===== config.mk =====
export PLATFORM = asap7
export DESIGN_NAME = databus_arbiter
export DESIGN_NICKNAME = d
export VERILOG_FILES = /design/src/rtl/bus_pkg.sv /design/src/rtl/rr_pick.sv /design/src/rtl/databus_arbiter.sv
export SDC_FILE = /design/constraint.sdc
export NUM_CORES = 1
export LEC_CHECK = 0
export ABC_AREA = 0
export BUFFER_PORTS_ARGS = -buffer_cell BUFx3_ASAP7_75t_R
export CAP_MARGIN = 20
export CORE_MARGIN = 0.75
export CORE_UTILIZATION = 44
export CORNER = TC
export CTS_CLUSTER_DIAMETER = 15
export DETAILED_ROUTE_END_ITERATION = 12
export HOLD_SLACK_MARGIN = 6.0
export PLACE_DENSITY = 0.82
export SKIP_LAST_GASP = 1
export SYNTH_ARGS = -nofsm -noshare
export SYNTH_HDL_FRONTEND = slang
export SYNTH_HIERARCHICAL = 1
export SYNTH_MINIMUM_KEEP_SIZE = 0
export SYNTH_SLANG_ARGS = --single-unit

===== constraint.sdc =====
# times in ps, capacitances in fF
create_clock -name clk -period 250 [get_ports clk]
set_input_delay 25 -clock clk [delete_from_list [all_inputs] [get_ports clk]]
set_output_delay 25 -clock clk [all_outputs]
set_load 1 [all_outputs]

===== src/rtl/bus_pkg.sv =====
// Shared definitions for the databus arbiter: FSM encoding, default widths and
// the round-robin index search used by rr_pick.
package bus_pkg;

  localparam int MAX_REQ    = 4;
  localparam int IDX_W      = 2;
  localparam int ADDR_W_DEF = 16;
  localparam int DATA_W_DEF = 16;

  typedef enum logic [1:0] {
    IDLE  = 2'd0,
    GRANT = 2'd1,
    TURN  = 2'd2
  } state_t;

  // First set bit of req searching from last+1 upward, wrapping modulo n.
  // Returns last unchanged when req is empty; callers gate on |req.
  function automatic logic [IDX_W-1:0] rr_next_idx(
    input logic [MAX_REQ-1:0] req,
    input logic [IDX_W-1:0]   last,
    input int                 n
  );
    logic found;
    int   j;
    rr_next_idx = last;
    found       = 1'b0;
    for (int k = 1; k <= MAX_REQ; k++) begin
      j = (int'(last) + k) % n;
      if (k <= n && !found && req[j[IDX_W-1:0]]) begin
        rr_next_idx = IDX_W'(j);
        found       = 1'b1;
      end
    end
  endfunction

endpackage


===== src/rtl/rr_pick.sv =====
// Combinational round-robin priority rotator: one-hot choice plus its index,
// starting the search just after the previous winner.
module rr_pick
  import bus_pkg::*;
#(
  parameter int N_REQ = 4
) (
  input  logic [N_REQ-1:0] req,
  input  logic [IDX_W-1:0] last,
  output logic [N_REQ-1:0] pick,
  output logic [IDX_W-1:0] pick_idx
);

  logic [MAX_REQ-1:0] req_ext;

  assign req_ext = MAX_REQ'(req);

  always_comb begin
    pick_idx = rr_next_idx(req_ext, last, N_REQ);
    pick     = '0;
    for (int i = 0; i < N_REQ; i++) begin
      pick[i] = (|req) && (int'(pick_idx) == i);
    end
  end

endmodule


===== src/rtl/databus_arbiter.sv =====
// Round-robin owner of the shared memory-mapped bus with a dead turnaround
// cycle between owners and a bounded hold time under contention.
module databus_arbiter
  import bus_pkg::*;
#(
  parameter int N_REQ    = 4,
  parameter int ADDR_W   = ADDR_W_DEF,
  parameter int DATA_W   = DATA_W_DEF,
  parameter int MAX_HOLD = 16
) (
  input  logic                     clk,
  input  logic                     rst,
  input  logic [N_REQ-1:0]         req,
  input  logic [N_REQ-1:0]         req_rd,
  input  logic [N_REQ-1:0]         req_wr,
  input  logic [N_REQ*ADDR_W-1:0]  req_addr,
  input  logic [N_REQ*DATA_W-1:0]  req_wdata,
  output logic [N_REQ-1:0]         gnt,
  output logic [ADDR_W-1:0]        bus_addr,
  output logic [DATA_W-1:0]        bus_wdata,
  output logic                     bus_rd,
  output logic                     bus_wr,
  output logic [N_REQ-1:0]         rd_valid,
  output logic                     busy,
  output logic [1:0]               dbg_state
);

  // Handshake: a requester raises req and holds it level for its whole
  // ownership. gnt[i] (registered, one-hot) is the "ready": strobes, address
  // and data from requester i are taken only in cycles where gnt[i] is high
  // and reach the bus one cycle later. Dropping req ends ownership; gnt then
  // falls on the next edge and one TURN cycle keeps the bus undriven.

  localparam logic [1:0] ST_IDLE  = 2'(IDLE);
  localparam logic [1:0] ST_GRANT = 2'(GRANT);
  localparam logic [1:0] ST_TURN  = 2'(TURN);

  localparam int                HOLD_W    = $clog2(MAX_HOLD + 1);
  localparam logic [HOLD_W-1:0] HOLD_LAST = HOLD_W'(MAX_HOLD - 1);

  if (N_REQ < 2 || N_REQ > MAX_REQ) begin : g_bad_n_req
    $error("databus_arbiter: N_REQ must be 2..4");
  end
  if (MAX_HOLD < 2) begin : g_bad_max_hold
    $error("databus_arbiter: MAX_HOLD must be at least 2");
  end

  logic [1:0]        state;
  logic [IDX_W-1:0]  last;
  logic [HOLD_W-1:0] hold;

  logic [N_REQ-1:0]  pick;
  logic [IDX_W-1:0]  pick_idx;

  logic              own_req;
  logic              own_rd;
  logic              own_wr;
  logic [ADDR_W-1:0] own_addr;
  logic [DATA_W-1:0] own_wdata;
  logic              others;
  logic              rel_now;

  rr_pick #(
    .N_REQ (N_REQ)
  ) u_rr_pick (
    .req      (req),
    .last     (last),
    .pick     (pick),
    .pick_idx (pick_idx)
  );

  // Only the granted requester's lanes are visible; everyone else is ignored.
  always_comb begin
    own_rd    = 1'b0;
    own_wr    = 1'b0;
    own_addr  = '0;
    own_wdata = '0;
    for (int i = 0; i < N_REQ; i++) begin
      if (gnt[i]) begin
        own_rd    = req_rd[i];
        own_wr    = req_wr[i];
        own_addr  = req_addr[i*ADDR_W +: ADDR_W];
        own_wdata = req_wdata[i*DATA_W +: DATA_W];
      end
    end
  end

  assign own_req = |(req & gnt);
  assign others  = |(req & ~gnt);
  // A drop wins over preemption; both take the same TURN path.
  assign rel_now = !own_req || (others && (hold == HOLD_LAST));

  always_ff @(posedge clk) begin
    if (rst) begin
      state     <= ST_IDLE;
      gnt       <= '0;
      last      <= IDX_W'(N_REQ - 1);
      hold      <= '0;
      bus_addr  <= '0;
      bus_wdata <= '0;
      bus_rd    <= 1'b0;
      bus_wr    <= 1'b0;
      rd_valid  <= '0;
    end else begin
      rd_valid <= gnt & {N_REQ{bus_rd}};
      case (state)
        ST_IDLE: begin
          bus_rd <= 1'b0;
          bus_wr <= 1'b0;
          if (|req) begin
            gnt   <= pick;
            last  <= pick_idx;
            hold  <= '0;
            state <= ST_GRANT;
          end
        end
        ST_GRANT: begin
          if (rel_now) begin
            gnt    <= '0;
            bus_rd <= 1'b0;
            bus_wr <= 1'b0;
            hold   <= '0;
            state  <= ST_TURN;
          end else begin
            bus_addr  <= own_addr;
            bus_wdata <= own_wdata;
            bus_wr    <= own_wr;
            // Read plus write together is illegal; the write is passed alone.
            bus_rd    <= own_rd & ~own_wr;
            if (!others) begin
              hold <= '0;
            end else if (hold != HOLD_LAST) begin
              hold <= hold + 1'b1;
            end
          end
        end
        ST_TURN: begin
          gnt    <= '0;
          bus_rd <= 1'b0;
          bus_wr <= 1'b0;
          state  <= ST_IDLE;
        end
        default: begin
          gnt    <= '0;
          bus_rd <= 1'b0;
          bus_wr <= 1'b0;
          state  <= ST_IDLE;
        end
      endcase
    end
  end

  assign busy      = (state == ST_GRANT);
  assign dbg_state = state;

endmodule


### Word-level counts from Yosys, hierarchy flattened

Cells that the tools add are included.
W data, S select, Z words.

* bitwise gates (word level): 8
* reductions and logical operators: 24
* eq/ne operators: 9
* $lt $le $gt $ge: 4
* muxes and demuxes: 42
* $add $sub $neg: 5

Operators with widths (number)
* $mux W16: 8
* $mux W5: 4
* $mux W1: 15
* $and A4 B4 Y4: 3
* $lt A2 B3 Y1 const B: 4
* $mux W2: 6
* $reduce_or A4 Y1: 3
* $pmux W5 S2: 1
* $bmux W1 S2: 4
* $logic_and A1 B1 Y1: 8
* $mux W4: 2
* $pmux W4 S2: 1
* $reduce_and A2 Y1: 3
* $add A5 B1 Y5 const B: 1
* $eq A5 B4 Y1 const B: 1
* $ne A5 B4 Y1 const B: 1
* $add A2 B1 Y2 const B: 2
* $add A2 B2 Y2 const B: 2
* $eq A2 B1 Y1 const B: 2
* $eq A2 B2 Y1 const B: 2
* $logic_not A1 Y1: 4
* $logic_not A2 Y1: 2
* $ne A4 B2 Y1 const B: 1
* $not A4 Y4: 1
* 9 further kinds: 11

* output and inout port bits: 45
* flip-flop bits (word level): 51
* word-level logic and storage cells: 101
* input bits: 142

### Depth between registers and ports, before layout

Gate-level depths: netlist of run 1.

* word-level depth: 17
* mapped depth: 9
* depth with buffers taken out: 7

### Modules after synthesis

Netlist of run 1, hierarchy kept.

Modules (own cells, without submodules)
* databus_arbiter: sequential area each 14.872 um^2, cells each 363, area each 45.358 um^2, instances 1
* rr_pick: sequential area each 0.000 um^2, cells each 30, area each 3.368 um^2, instances 1

### Least setup slack after synthesis of run 1

Ideal clock, no wire load.

* path type: flip-flop to flip-flop
* start: register gnt[1]
* end: register bus_addr[0]
* cell stages (with the launch flop): 9
* arrival: 260.1 ps
* path buffers: 3
* setup time: 20.1 ps
* setup slack: -30.2 ps
* clock period less this slack: 280.2 ps
* required time: 229.9 ps
* path through: DFFHQNx1 INVx1 AOI22x1 AO221x1 BUFx6f BUFx12f BUFx12f NAND2x1 OA211x2

* word-level cells in the longest chain between the ends: 7
* elaborated cells between the ends (all ways): 13
* classes of those cells: mux (3); bitwise (4); reduce/logical (6)

Ends and longest elaborated chain
* start, declared: RTL line databus_arbiter.sv:18 `output logic [N_REQ-1:0] gnt,`
* start signal, assigned: RTL line databus_arbiter.sv:111 `gnt <= pick;`
* $not A4 Y4: RTL line databus_arbiter.sv:89 `assign others = |(req & ~gnt);`
* $and A4 B4 Y4: RTL line databus_arbiter.sv:89
* $reduce_or A4 Y1: RTL line databus_arbiter.sv:89
* $logic_and A1 B1 Y1: RTL line databus_arbiter.sv:91 `assign rel_now = !own_req || (others && (hold == HOLD_LAST));`
* $logic_or A1 B1 Y1: RTL line databus_arbiter.sv:91
* $not A1 Y1 (no source line)
* $reduce_and A2 Y1 (no source line)
* end signal, assigned: RTL line databus_arbiter.sv:125 `bus_addr <= own_addr;`
* end, declared: RTL line databus_arbiter.sv:19 `output logic [ADDR_W-1:0] bus_addr,`

Parallel ways exist; a longest one is shown, timed or not.
A chain may end at the register's enable or synchronous reset.

### Final worst setup path of run 1

* start: register gnt[0]
* end: register bus_wdata[11]

* word-level cells in the longest chain between the ends: 7
* elaborated cells between the ends (all ways): 14
* classes of those cells: mux (4); bitwise (4); reduce/logical (6)

Ends and longest elaborated chain
* $not A4 Y4: RTL line databus_arbiter.sv:89
* $and A4 B4 Y4: RTL line databus_arbiter.sv:89
* $reduce_or A4 Y1: RTL line databus_arbiter.sv:89
* $logic_and A1 B1 Y1: RTL line databus_arbiter.sv:91
* $logic_or A1 B1 Y1: RTL line databus_arbiter.sv:91
* $not A1 Y1 (no source line)
* $reduce_and A2 Y1 (no source line)
* end signal, assigned: RTL line databus_arbiter.sv:126 `bus_wdata <= own_wdata;`
* end, declared: RTL line databus_arbiter.sv:20 `output logic [DATA_W-1:0] bus_wdata,`

Parallel ways exist; a longest one is shown, timed or not.

==> summary.md, run 1 <==
| Metric | Value |
|---|---|
| Net switching share of the total power | `0.2805` |
| Synth warnings | `33` |
| Crit. End Element | `register` |
| Share of synthesized flip-flops with an asynchronous set or reset | `0` |
| Nets in the synthesized netlist | `535` |
| CP peak stage delay | `66 ps` |
| Worst-case clock skew | `6.290 ps` |
| Number of standard cells in the layout, taps in and fillers out | `716` |
| Signed area change from the synthesized netlist to the final layout | `50.03%` |
| Cell internal power dissipation | `509.9 uW` |
| Area of the die | `144.6 um^2` |
| Worst setup slack after placement | `-26.86 ps` |
| Number of failing hold endpoints at the final stage | `0` |
| Family with the most delay on the worst path | `compound AO/OA/AOI/OAI gates` |
| Required arrival time at the worst endpoint | `297 ps` |
| Clock latency of the later-clocked register in the worst-skew pair | `59 ps` |
| Sequential fraction of the synthesis area | `0.3052` |
| Maximum fanout along the worst path | `6` |
| Number of slew-limit violations in the final report | `0` |
| Sequential fraction of design power | `0.383` |
| Root buffer cell | `BUFx2` |
| Detailed-route vias per instance | `7.024` |
| Floorplan row count | `38` |
| Io pins | `187` |
| Final worst setup slack | `-15.62 ps` |
| Port buffer count | `186` |
| Power per cell area | `9695 nW/um^2` |
| Via count of the first global-routing pass | `4614` |
| Setup repair after global routing missed its margin | `true` |
| DRC violation count after routing | `0` |
| Core Area | `107.5 um^2` |
| Net total in the final layout | `781` |
| Yosys reg bits | `51` |
| CTS tree | `built` |
| Class of the worst hold path | `in2reg` |
| First-pass GRT wire length | `2179 um` |
| Net Sw Power | `198.8 uW` |
| Fin crit share | `1.062` |
| Tightest hold margin | `9.216 ps` |
| Wire length on M4 | `211 um` |
| Most frequent standard cell in the layout excluding fill and tap cells | `BUFx3` |
| ANT cells | `0` |
| Classification of the worst setup path | `reg2reg` |
| Total routing resource utilization after global routing | `0.1130` |
| Failing checks | `negative setup slack` |
| Number of nets still failing antenna checks after routing | `0` |
| Peak Freq | `3765 MHz` |
| M3 WL post-DR | `675 um` |
| Post-synth cell types | `35` |
| Crit path max-delay cell type | `DFFHQNx1` |
| RD Place Congestion | `0.5495` |
| Max Cap Violations | `0` |
| Instance count after placement with tap cells included | `657` |
| Worst VDD drop | `0.005003 V` |
| Clock transition at the register clock pins on the worst setup and hold paths after CTS | `46 ps` |
| Synth Area per Inst | `0.1240 um^2` |
| Leakage component of the power | `79.30 nW` |
| # H-tree levels | `2` |
| Relative slew margins | `0.6365` |
| Height of the die | `12.02 um` |
| Sinks on Clock Net | `51` |
| Fraction of layout instances using a drive strength above 1 | `0.5969` |
| Global route total overflow | `0` |
| Critical-path cell list | `AO22x2 -> OR2x2 -> AO221x2 -> BUFx3 -> NAND2x1 -> OA211x2` |
| Starting Density | `0.4533` |
| Cell area after synthesis | `48.73 um^2` |
| Share of power burned in combinational logic | `0.392` |
| Final Util | `0.6801` |
| Portion of total power attributed to the clock network | `0.226` |
| Most used cells in the layout excluding fill and tap cells | `BUFx3 (222), OA211x2 (66), DFFHQNx1 (51)` |
| Finish-stage setup viols | `38` |
| Gate count of the mapped netlist | `393` |
| Violation count after the first detailed-routing iteration | `160` |
| Fill cell instance count of the final layout | `551` |
| Outcome | `finished with violations` |
| Routed vias | `5029` |
| Post-route minimum period | `265.6 ps` |
| Average detailed-routed wire length per instance | `2.066 um` |
| Half-perimeter wire length after placement | `1028 um` |
| Post-detailed-routing wire length | `1479 um` |
| Drt pass-1 iters | `4` |
| Worst path buffer plus inverter count | `1` |
| Pin count of the biggest net entering global routing | `39` |
| Die outline width | `12.02 um` |
| Ys flop type | `DFFHQNx1` |
| Maximum root-to-sink buffer count | `2` |
| Worst slew pin tran | `116.3 ps` |
| Number of clock buffers inserted by TritonCTS | `5` |
| Nature of the critical path startpoint | `register` |
| M2 routed wirelength after detailed routing | `520 um` |
| Crit path arrival time | `312 ps` |
Yosys cell counts, types with 4 or more instances:
master	instances	area, um^2
AOI21x1	5	0.5832
AO221x1	35	5.103
AND2x2	4	0.3499
AO32x1	6	0.6998
DFFHQNx1	51	14.87
AO22x1	5	0.6561
AO21x1	37	3.237
BUFx2	24	1.750
AND3x1	4	0.3499
BUFx3	4	0.3499
NOR2x1	12	1.050
INVx1	51	2.231
OA21x2	7	0.7144
NAND2x1	43	3.762
OR2x2	7	0.6124
BUFx12f	5	1.312
OA211x2	66	7.698
kinds of logic (layout without fill, tap and decap cells):
kind of cell / Yosys count / after routing / share of synthesized area
AOI/OAI and AO/OA: 172 / 173 / 0.4180
and+or+nand+nor: 78 / 78 / 0.1442
DFF: 51 / 51 / 0.3052
buffers and inverters: 91 / 337 / 0.1293
xor gates and xnor gates: 1 / 1 / 0.003291
worst paths after layout:
check | endpoint | cells past startpoint | startpoint | slack [ps]
worst max-delay path | bus_wdata[11] | 6 | gnt[0] | -16
worst max register to register | bus_wdata[11] | 6 | gnt[0] | -16
worst min register to register | last[0] | 2 | last[0] | 69
worst min-delay path | last[1] | 3 | rst | 9
power groups by stage:
stage	combinational, mW	sequential (mW)	clock, mW
after floorplan	0.165	0.282	0
after global placement	0.249	0.283	0
after detailed placement	0.252	0.283	0
after CTS	0.262	0.271	0.160
after global routing	0.289	0.272	0.168
final	0.278	0.271	0.160
cell type report:
class                      instances  area (um^2)  area share
sequential                        51        14.87      0.2034
inverter                          55        2.522     0.03450
clock buffer                       8        1.079     0.01476
timing repair buffer             274        24.48      0.3349
tap                               76        2.216     0.03032
multi-input combinational        252        27.94      0.3821
metrics by stage:
| stage | setup TNS [ps] | power (mW) | cell area [um^2] |
|---|---|---|---|
| 2_1_floorplan | -823.4 | 0.4472 | 48.81 |
| 3_3_place_gp | -648.0 | 0.5321 | 67.14 |
| 3_5_place_dp | -780.1 | 0.5347 | 67.14 |
| 4_1_cts | -395.8 | 0.6931 | 70.09 |
| 5_1_grt | -679.5 | 0.7291 | 73.10 |
| 6_report | -434.2 | 0.7088 | 73.10 |
registers in the layout, summed over array words and instances, names as in the netlist:
name and cells:
bus_wdata 16, dbg_state 2, bus_rd 1, gnt 4, bus_addr 16, hold 5, last 2, bus_wr 1
rd_valid 4
worst reg2reg max path, stage by stage (launching register included):
cell and delay, ps:
DFFHQNx1 66, AO22x2 34, OR2x2 28, AO221x2 50, BUFx3 34, NAND2x1 14, OA211x2 27
per-layer routing:
layer,vias up,global-route usage,share of wire
M1,1934,-,-
M2,2538,0.2597,0.35
M3,455,0.2192,0.46
M4,98,0.03723,0.14
M5,4,0.03545,0.048
M6,0,0,0
M7,-,0,0
timing repair:
action | 4_1_cts | 5_1_grt
resized for setup | 14 | 17
endpoints found under the hold margin | 24 | 20
pin swaps | 1 | 4
hold buffers | 18 | 20
cloned | 0 | 7
setup buffers | 2 | 4
setup endpoints to repair | 40 | 41
Power figures use the tool's default switching activity.
==> inputs of run 2 (changes only) <==
- CAP_MARGIN: 20 -> 15
- CTS_BUF_LIST: not set -> BUFx2_ASAP7_75t_R
==> summary.md, run 2 (same netlist as run 1, synthesis figures left out) <==
| Metric | Value |
|---|---|
| Outcome | `finished with violations` |
| Failing checks | `negative setup slack` |
| ANT cells | `0 (unchanged)` |
| Internal reg-to-reg setup slack | `-17 ps (about the same)` |
| Pin count of the biggest net entering global routing | `39 (unchanged)` |
| Clock latency of the later-clocked register in the worst-skew pair | `59 ps (about the same)` |
| Starting Density | `0.4533 (unchanged)` |
| Worst slew pin tran | `101.8 ps (-14.55 ps)` |
| Worst Hold End | `last[1]` |
| Port buffer count | `186 (unchanged)` |
| Die outline width | `12.02 um (unchanged)` |
| First-pass GRT wire length | `2285 um (+4.9%)` |
| Startpoint of the most critical register-to-register path | `gnt[0]` |
| Relative slew margins | `0.6819 (+0.04546)` |
| Reg-to-reg endpoint | `bus_wdata[14]` |
| Half-perimeter wire length after placement | `1028 um (unchanged)` |
| Power per cell area | `9046 nW/um^2 (-6.7%)` |
| Crit. End Element | `register` |
| Required arrival time at the worst endpoint | `297 ps (about the same)` |
| Floorplan row count | `38 (unchanged)` |
| Worst-case clock skew | `6.190 ps (-0.09947 ps)` |
| Path depth of the worst reg2reg path | `6 (unchanged)` |
| Nature of the critical path startpoint | `register` |
| Total routing resource utilization after global routing | `0.1192 (+0.006168)` |
| Detailed-route vias per instance | `7.038 (+0.20%)` |
| RD Place Congestion | `0.5495 (unchanged)` |
| Post-route minimum period | `266.8 ps (+1.152 ps)` |
| DRC violation count after routing | `0 (unchanged)` |
| Worst setup slack after placement | `-26.86 ps (unchanged)` |
| Drt pass-1 iters | `4 (unchanged)` |
| Largest registers | `bus_addr x16, bus_wdata x16, hold x5` |
| Finish-stage setup viols | `38 (unchanged)` |
| Crit path arrival time | `314 ps (+2 ps)` |
| Placed cell areas | `67.14 um^2 (unchanged)` |
| Root buffer cell | `BUFx2` |
| Post-detailed-routing wire length | `1481 um (+0.14%)` |
| Io pins | `187 (unchanged)` |
| Net total in the final layout | `777 (-0.51%)` |
| Maximum root-to-sink buffer count | `2 (unchanged)` |
| Maximum fanout along the worst path | `6 (unchanged)` |
| Worst VDD drop | `0.004036 V (-19%)` |
| Average detailed-routed wire length per instance | `2.080 um (+0.70%)` |
| Max Cap Violations | `0 (unchanged)` |
| Signed area change from the synthesized netlist to the final layout | `48.65%` |
| Class of the worst hold path | `in2reg` |
| Height of the die | `12.02 um (unchanged)` |
| Routed vias | `5011 (-0.36%)` |
| Number of slew-limit violations in the final report | `0 (unchanged)` |
| Global route total overflow | `0 (unchanged)` |
| Fin crit share | `1.067 (+0.004606)` |
| Tightest hold margin | `8.631 ps (-0.5849 ps)` |
| CP peak stage delay | `67 ps (about the same)` |
| Power after layout | `655.2 uW (-7.6%)` |
| Fraction of layout instances using a drive strength above 1 | `0.5975 (+0.0006093)` |
| Post-route cell area | `72.43 um^2 (-0.92%)` |
| Via count of the first global-routing pass | `4757 (+3.1%)` |
| Violation count after the first detailed-routing iteration | `195 (+22%)` |
| Final worst setup slack | `-16.77 ps (-1.152 ps)` |
| Most frequent standard cell in the layout excluding fill and tap cells | `BUFx3` |
| Area of the die | `144.6 um^2 (unchanged)` |
| # H-tree levels | `2 (unchanged)` |
| Core Area | `107.5 um^2 (unchanged)` |
| Number of failing hold endpoints at the final stage | `0 (unchanged)` |
| Clock transition at the register clock pins on the worst setup and hold paths after CTS | `46 ps (about the same)` |
| Most used cells in the layout excluding fill and tap cells | `BUFx3 (221), OA211x2 (66), DFFHQNx1 (51)` |
| Leakage component of the power | `78.19 nW (-1.4%)` |
| Sinks on Clock Net | `51 (unchanged)` |
| Worst Hold Launch | `rst` |
| Number of nets still failing antenna checks after routing | `0 (unchanged)` |
| Crit path max-delay cell type | `DFFHQNx1` |
| Number of clock buffers inserted by TritonCTS | `5 (unchanged)` |
| Worst hold path cell count | `3 (unchanged)` |
| Critical-path cell list | `AO22x2 -> OR2x2 -> AO221x2 -> BUFx3 -> NAND2x1 -> OA211x2` |
| Setup repair after global routing missed its margin | `true` |
| Fill cell instance count of the final layout | `548 (-0.54%)` |
| CTS tree | `built` |
| Final Util | `0.6739 (-0.006240)` |
| Peak Freq | `3749 MHz (-0.43%)` |
| Classification of the worst setup path | `reg2reg` |
[run 2: changes by cell type in the layout (fill, tap and decap cells not counted), sizes merged]
cell / change
BUF: -6
INV: +2
[run 2: stage by stage]
step	TNS, ps	std cells
floorplan	-823.4	393
global placement	-648.0	657
detailed placement	-780.1	657
CTS	-334.3	695
global route	-673.7	712
finish	-490.5	712
[run 2: repair_timing]
action	in CTS	in global routing
resized for setup	24	10
endpoints found under the setup margin	40	41
pin swaps	2	7
hold buffers	20	16
gates cloned	6	0
hold endpoints to repair	27	16
setup buffers	4	1
[run 2: per-layer routing]
metal  share of wire  track usage  wire length (um)
M2              0.36       0.2701               529
M3              0.45       0.2368               673
M4              0.14      0.03723               204
M5             0.049      0.03630                73
M6                 0            0                 0
M7                 0            0                 0
[run 2: worst max-delay path: cells and delay by family, from the launching register on]
family	cells	cell delay (ps)
AOI/OAI and AO/OA	3	111
buffers and inverters	1	34
and+or+nand+nor	2	42
DFF	1	67
[run 2: worst max-delay path by stage]
stage | start | to | slack (ps) | cells after the start
2_1_floorplan | gnt[1] | bus_addr[0] | -26 | 8
3_3_place_gp | gnt[1] | gnt[1] | -21 | 6
3_5_place_dp | gnt[1] | gnt[2] | -27 | 6
4_1_cts | gnt[0] | bus_addr[4] | -12 | 6
5_1_grt | gnt[0] | bus_addr[2] | -21 | 6
6_report | gnt[0] | bus_wdata[14] | -17 | 6
[run 2: final cells by class]
type	instances	area [um^2]	share of cell area
multi-input cells	252	28.05	0.3873
repair buffers	270	24.17	0.3337
flip-flops and latches	51	14.87	0.2053
inverters	55	2.537	0.03502
well taps	76	2.216	0.03060
clock buffers	6	0.4374	0.006039
clock inverters	2	0.1458	0.002013
[run 2: power breakdown]
part | internal [mW] | leakage [nW] | switching (mW)
clock network | 0.0275 | 0.563 | 0.0790
registers | 0.262 | 11.2 | 0.00963
logic | 0.167 | 66.4 | 0.110
total | 0.456 | 78.2 | 0.199
==> inputs of run 3 (changes only) <==
- SKIP_LAST_GASP: 1 -> not set
==> summary.md, run 3 (same netlist as run 1, synthesis figures left out) <==
| Metric | Value |
|---|---|
| Finish-stage setup viols | `38 (unchanged)` |
| Starting Density | `0.4533 (unchanged)` |
| ANT cells | `0 (unchanged)` |
| Port buffer count | `186 (unchanged)` |
| Required arrival time at the worst endpoint | `297 ps (about the same)` |
| Setup repair after global routing missed its margin | `true` |
| Post-detailed-routing wire length | `1481 um (unchanged)` |
| Max Cap Violations | `0 (unchanged)` |
| Worst VDD drop | `0.004035 V (about the same)` |
| Net total in the final layout | `777 (unchanged)` |
| Clock latency of the later-clocked register in the worst-skew pair | `59 ps (about the same)` |
| Global route total overflow | `0 (unchanged)` |
| Fraction of layout instances using a drive strength above 1 | `0.5975 (unchanged)` |
| Classification of the worst setup path | `reg2reg` |
| Most frequent standard cell in the layout excluding fill and tap cells | `BUFx3` |
| Number of nets still failing antenna checks after routing | `0 (unchanged)` |
| RD Place Congestion | `0.5495 (unchanged)` |
| Relative slew margins | `0.6859 (+0.003998)` |
| Crit. End Element | `register` |
| Floorplan row count | `38 (unchanged)` |
| Worst-case clock skew | `6.225 ps (+0.03423 ps)` |
| Io pins | `187 (unchanged)` |
| Routed vias | `5016 (+0.10%)` |
| Power per cell area | `9052 nW/um^2 (about the same)` |
| Class of the worst hold path | `in2reg` |
| Root buffer cell | `BUFx2` |
| Maximum root-to-sink buffer count | `2 (unchanged)` |
| M3 WL post-DR | `677 um (+0.59%)` |
| Detailed-route vias per instance | `7.045 (about the same)` |
| Failing checks | `negative setup slack` |
| First-pass GRT wire length | `2285 um (unchanged)` |
| Height of the die | `12.02 um (unchanged)` |
| Violation count after the first detailed-routing iteration | `177 (-9.2%)` |
| Number of standard cells in the layout, taps in and fillers out | `712 (unchanged)` |
| Post-route minimum period | `266.1 ps (-0.6684 ps)` |
| Most used cells in the layout excluding fill and tap cells | `BUFx3 (221), OA211x2 (66), DFFHQNx1 (51)` |
| Power after layout | `655.7 uW (about the same)` |
| Area of the die | `144.6 um^2 (unchanged)` |
| Peak Freq | `3758 MHz (+0.25%)` |
| Pin count of the biggest net entering global routing | `39 (unchanged)` |
| Largest registers | `bus_addr x16, bus_wdata x16, hold x5` |
| CTS tree | `built` |
| Number of slew-limit violations in the final report | `0 (unchanged)` |
| Worst slew pin tran | `100.5 ps (-1.280 ps)` |
| M2 routed wirelength after detailed routing | `520 um (-1.7%)` |
| Wire length on M4 | `210 um (+2.9%)` |
| Drt pass-1 iters | `4 (unchanged)` |
| Core Area | `107.5 um^2 (unchanged)` |
| Instance count after placement with tap cells included | `657 (unchanged)` |
| Clock transition at the register clock pins on the worst setup and hold paths after CTS | `46 ps (about the same)` |
| Die outline width | `12.02 um (unchanged)` |
| Number of clock buffers inserted by TritonCTS | `5 (unchanged)` |
| Average detailed-routed wire length per instance | `2.080 um (unchanged)` |
| Signed area change from the synthesized netlist to the final layout | `48.65% (unchanged)` |
| Final worst setup slack | `-16.10 ps (+0.6684 ps)` |
| Fill cell instance count of the final layout | `548 (unchanged)` |
| Outcome | `finished with violations` |
| Nature of the critical path startpoint | `register` |
| DRC violation count after routing | `0 (unchanged)` |
| # H-tree levels | `2 (unchanged)` |
| Sinks on Clock Net | `51 (unchanged)` |
| Half-perimeter wire length after placement | `1028 um (unchanged)` |
| Crit path arrival time | `313 ps (-2 ps)` |
| Fin crit share | `1.064 (-0.002674)` |
| Total routing resource utilization after global routing | `0.1192 (unchanged)` |
| Via count of the first global-routing pass | `4757 (unchanged)` |
| Leakage component of the power | `78.19 nW (unchanged)` |
| Number of failing hold endpoints at the final stage | `0 (unchanged)` |
| Maximum fanout along the worst path | `6 (unchanged)` |
[run 3: cell counts in the layout (fill, tap and decap cells not counted)]
No cell type changed its count.
[run 3: path summary, 6_finish.rpt]
kind	end	from	cells after the start	slack [ps]
max	bus_wdata[12]	gnt[0]	6	-16
min	last[1]	rst	3	8
max reg2reg	bus_wdata[12]	gnt[0]	6	-16
min reg2reg	last[1]	last[1]	2	69
[run 3: worst max-delay path: stages, from the launching register on]
cell and delay (ps):
DFFHQNx1 67, AO22x2 33, OR2x2 28, AO221x2 52, BUFx6f 32, NAND2x2 14, OA211x2 27
[run 3: through the flow]
| stage | cell area, um^2 | setup TNS, ps | hold WS (ps) | utilization | worst slack (ps) |
|---|---|---|---|---|---|
| 2_1_floorplan | 48.81 | -823.4 | 37.18 | - | -26.28 |
| 3_3_place_gp | 67.14 | -648.0 | 56.50 | 0.6247 | -21.43 |
| 3_5_place_dp | 67.14 | -780.1 | 57.37 | 0.6247 | -26.86 |
| 4_1_cts | 70.70 | -332.7 | 6.268 | 0.6578 | -11.94 |
| 5_1_grt | 72.43 | -673.7 | 6.073 | 0.6739 | -21.39 |
| 6_report | 72.43 | -458.2 | 8.463 | 0.6739 | -16.10 |
[run 3: what timing repair did]
item | in CTS | in global routing
hold buffers | 20 | 16
endpoints found under the hold margin | 27 | 16
cloned | 6 | 0
pin swaps | 2 | 7
gates resized for setup | 25 | 9
setup buffers | 4 | 1
endpoints found under the setup margin | 40 | 41
[run 3: cell type report]
type | instances | area (um^2) | area share
flip-flops and latches | 51 | 14.87 | 0.2053
repair buffers | 270 | 24.17 | 0.3337
clock buffers | 6 | 0.4374 | 0.006039
multi-input cells | 252 | 28.05 | 0.3873
inverters | 55 | 2.537 | 0.03502
well taps | 76 | 2.216 | 0.03060
clock inverters | 2 | 0.1458 | 0.002013
[run 3: power breakdown]
| group | leakage, nW | switching [mW] | internal (mW) |
|---|---|---|---|
| Sequential | 11.2 | 0.00963 | 0.262 |
| Clock | 0.563 | 0.0794 | 0.0275 |
| Combinational | 66.4 | 0.110 | 0.167 |
| Total | 78.2 | 0.199 | 0.456 |
[run 3: per-layer routing]
layer,vias to the layer above,GRT usage,part of all wire
M1,1926,-,-
M2,2521,0.2701,0.35
M3,468,0.2368,0.46
M4,97,0.03723,0.14
M5,4,0.03630,0.049
M6,0,0,0
M7,-,0,0
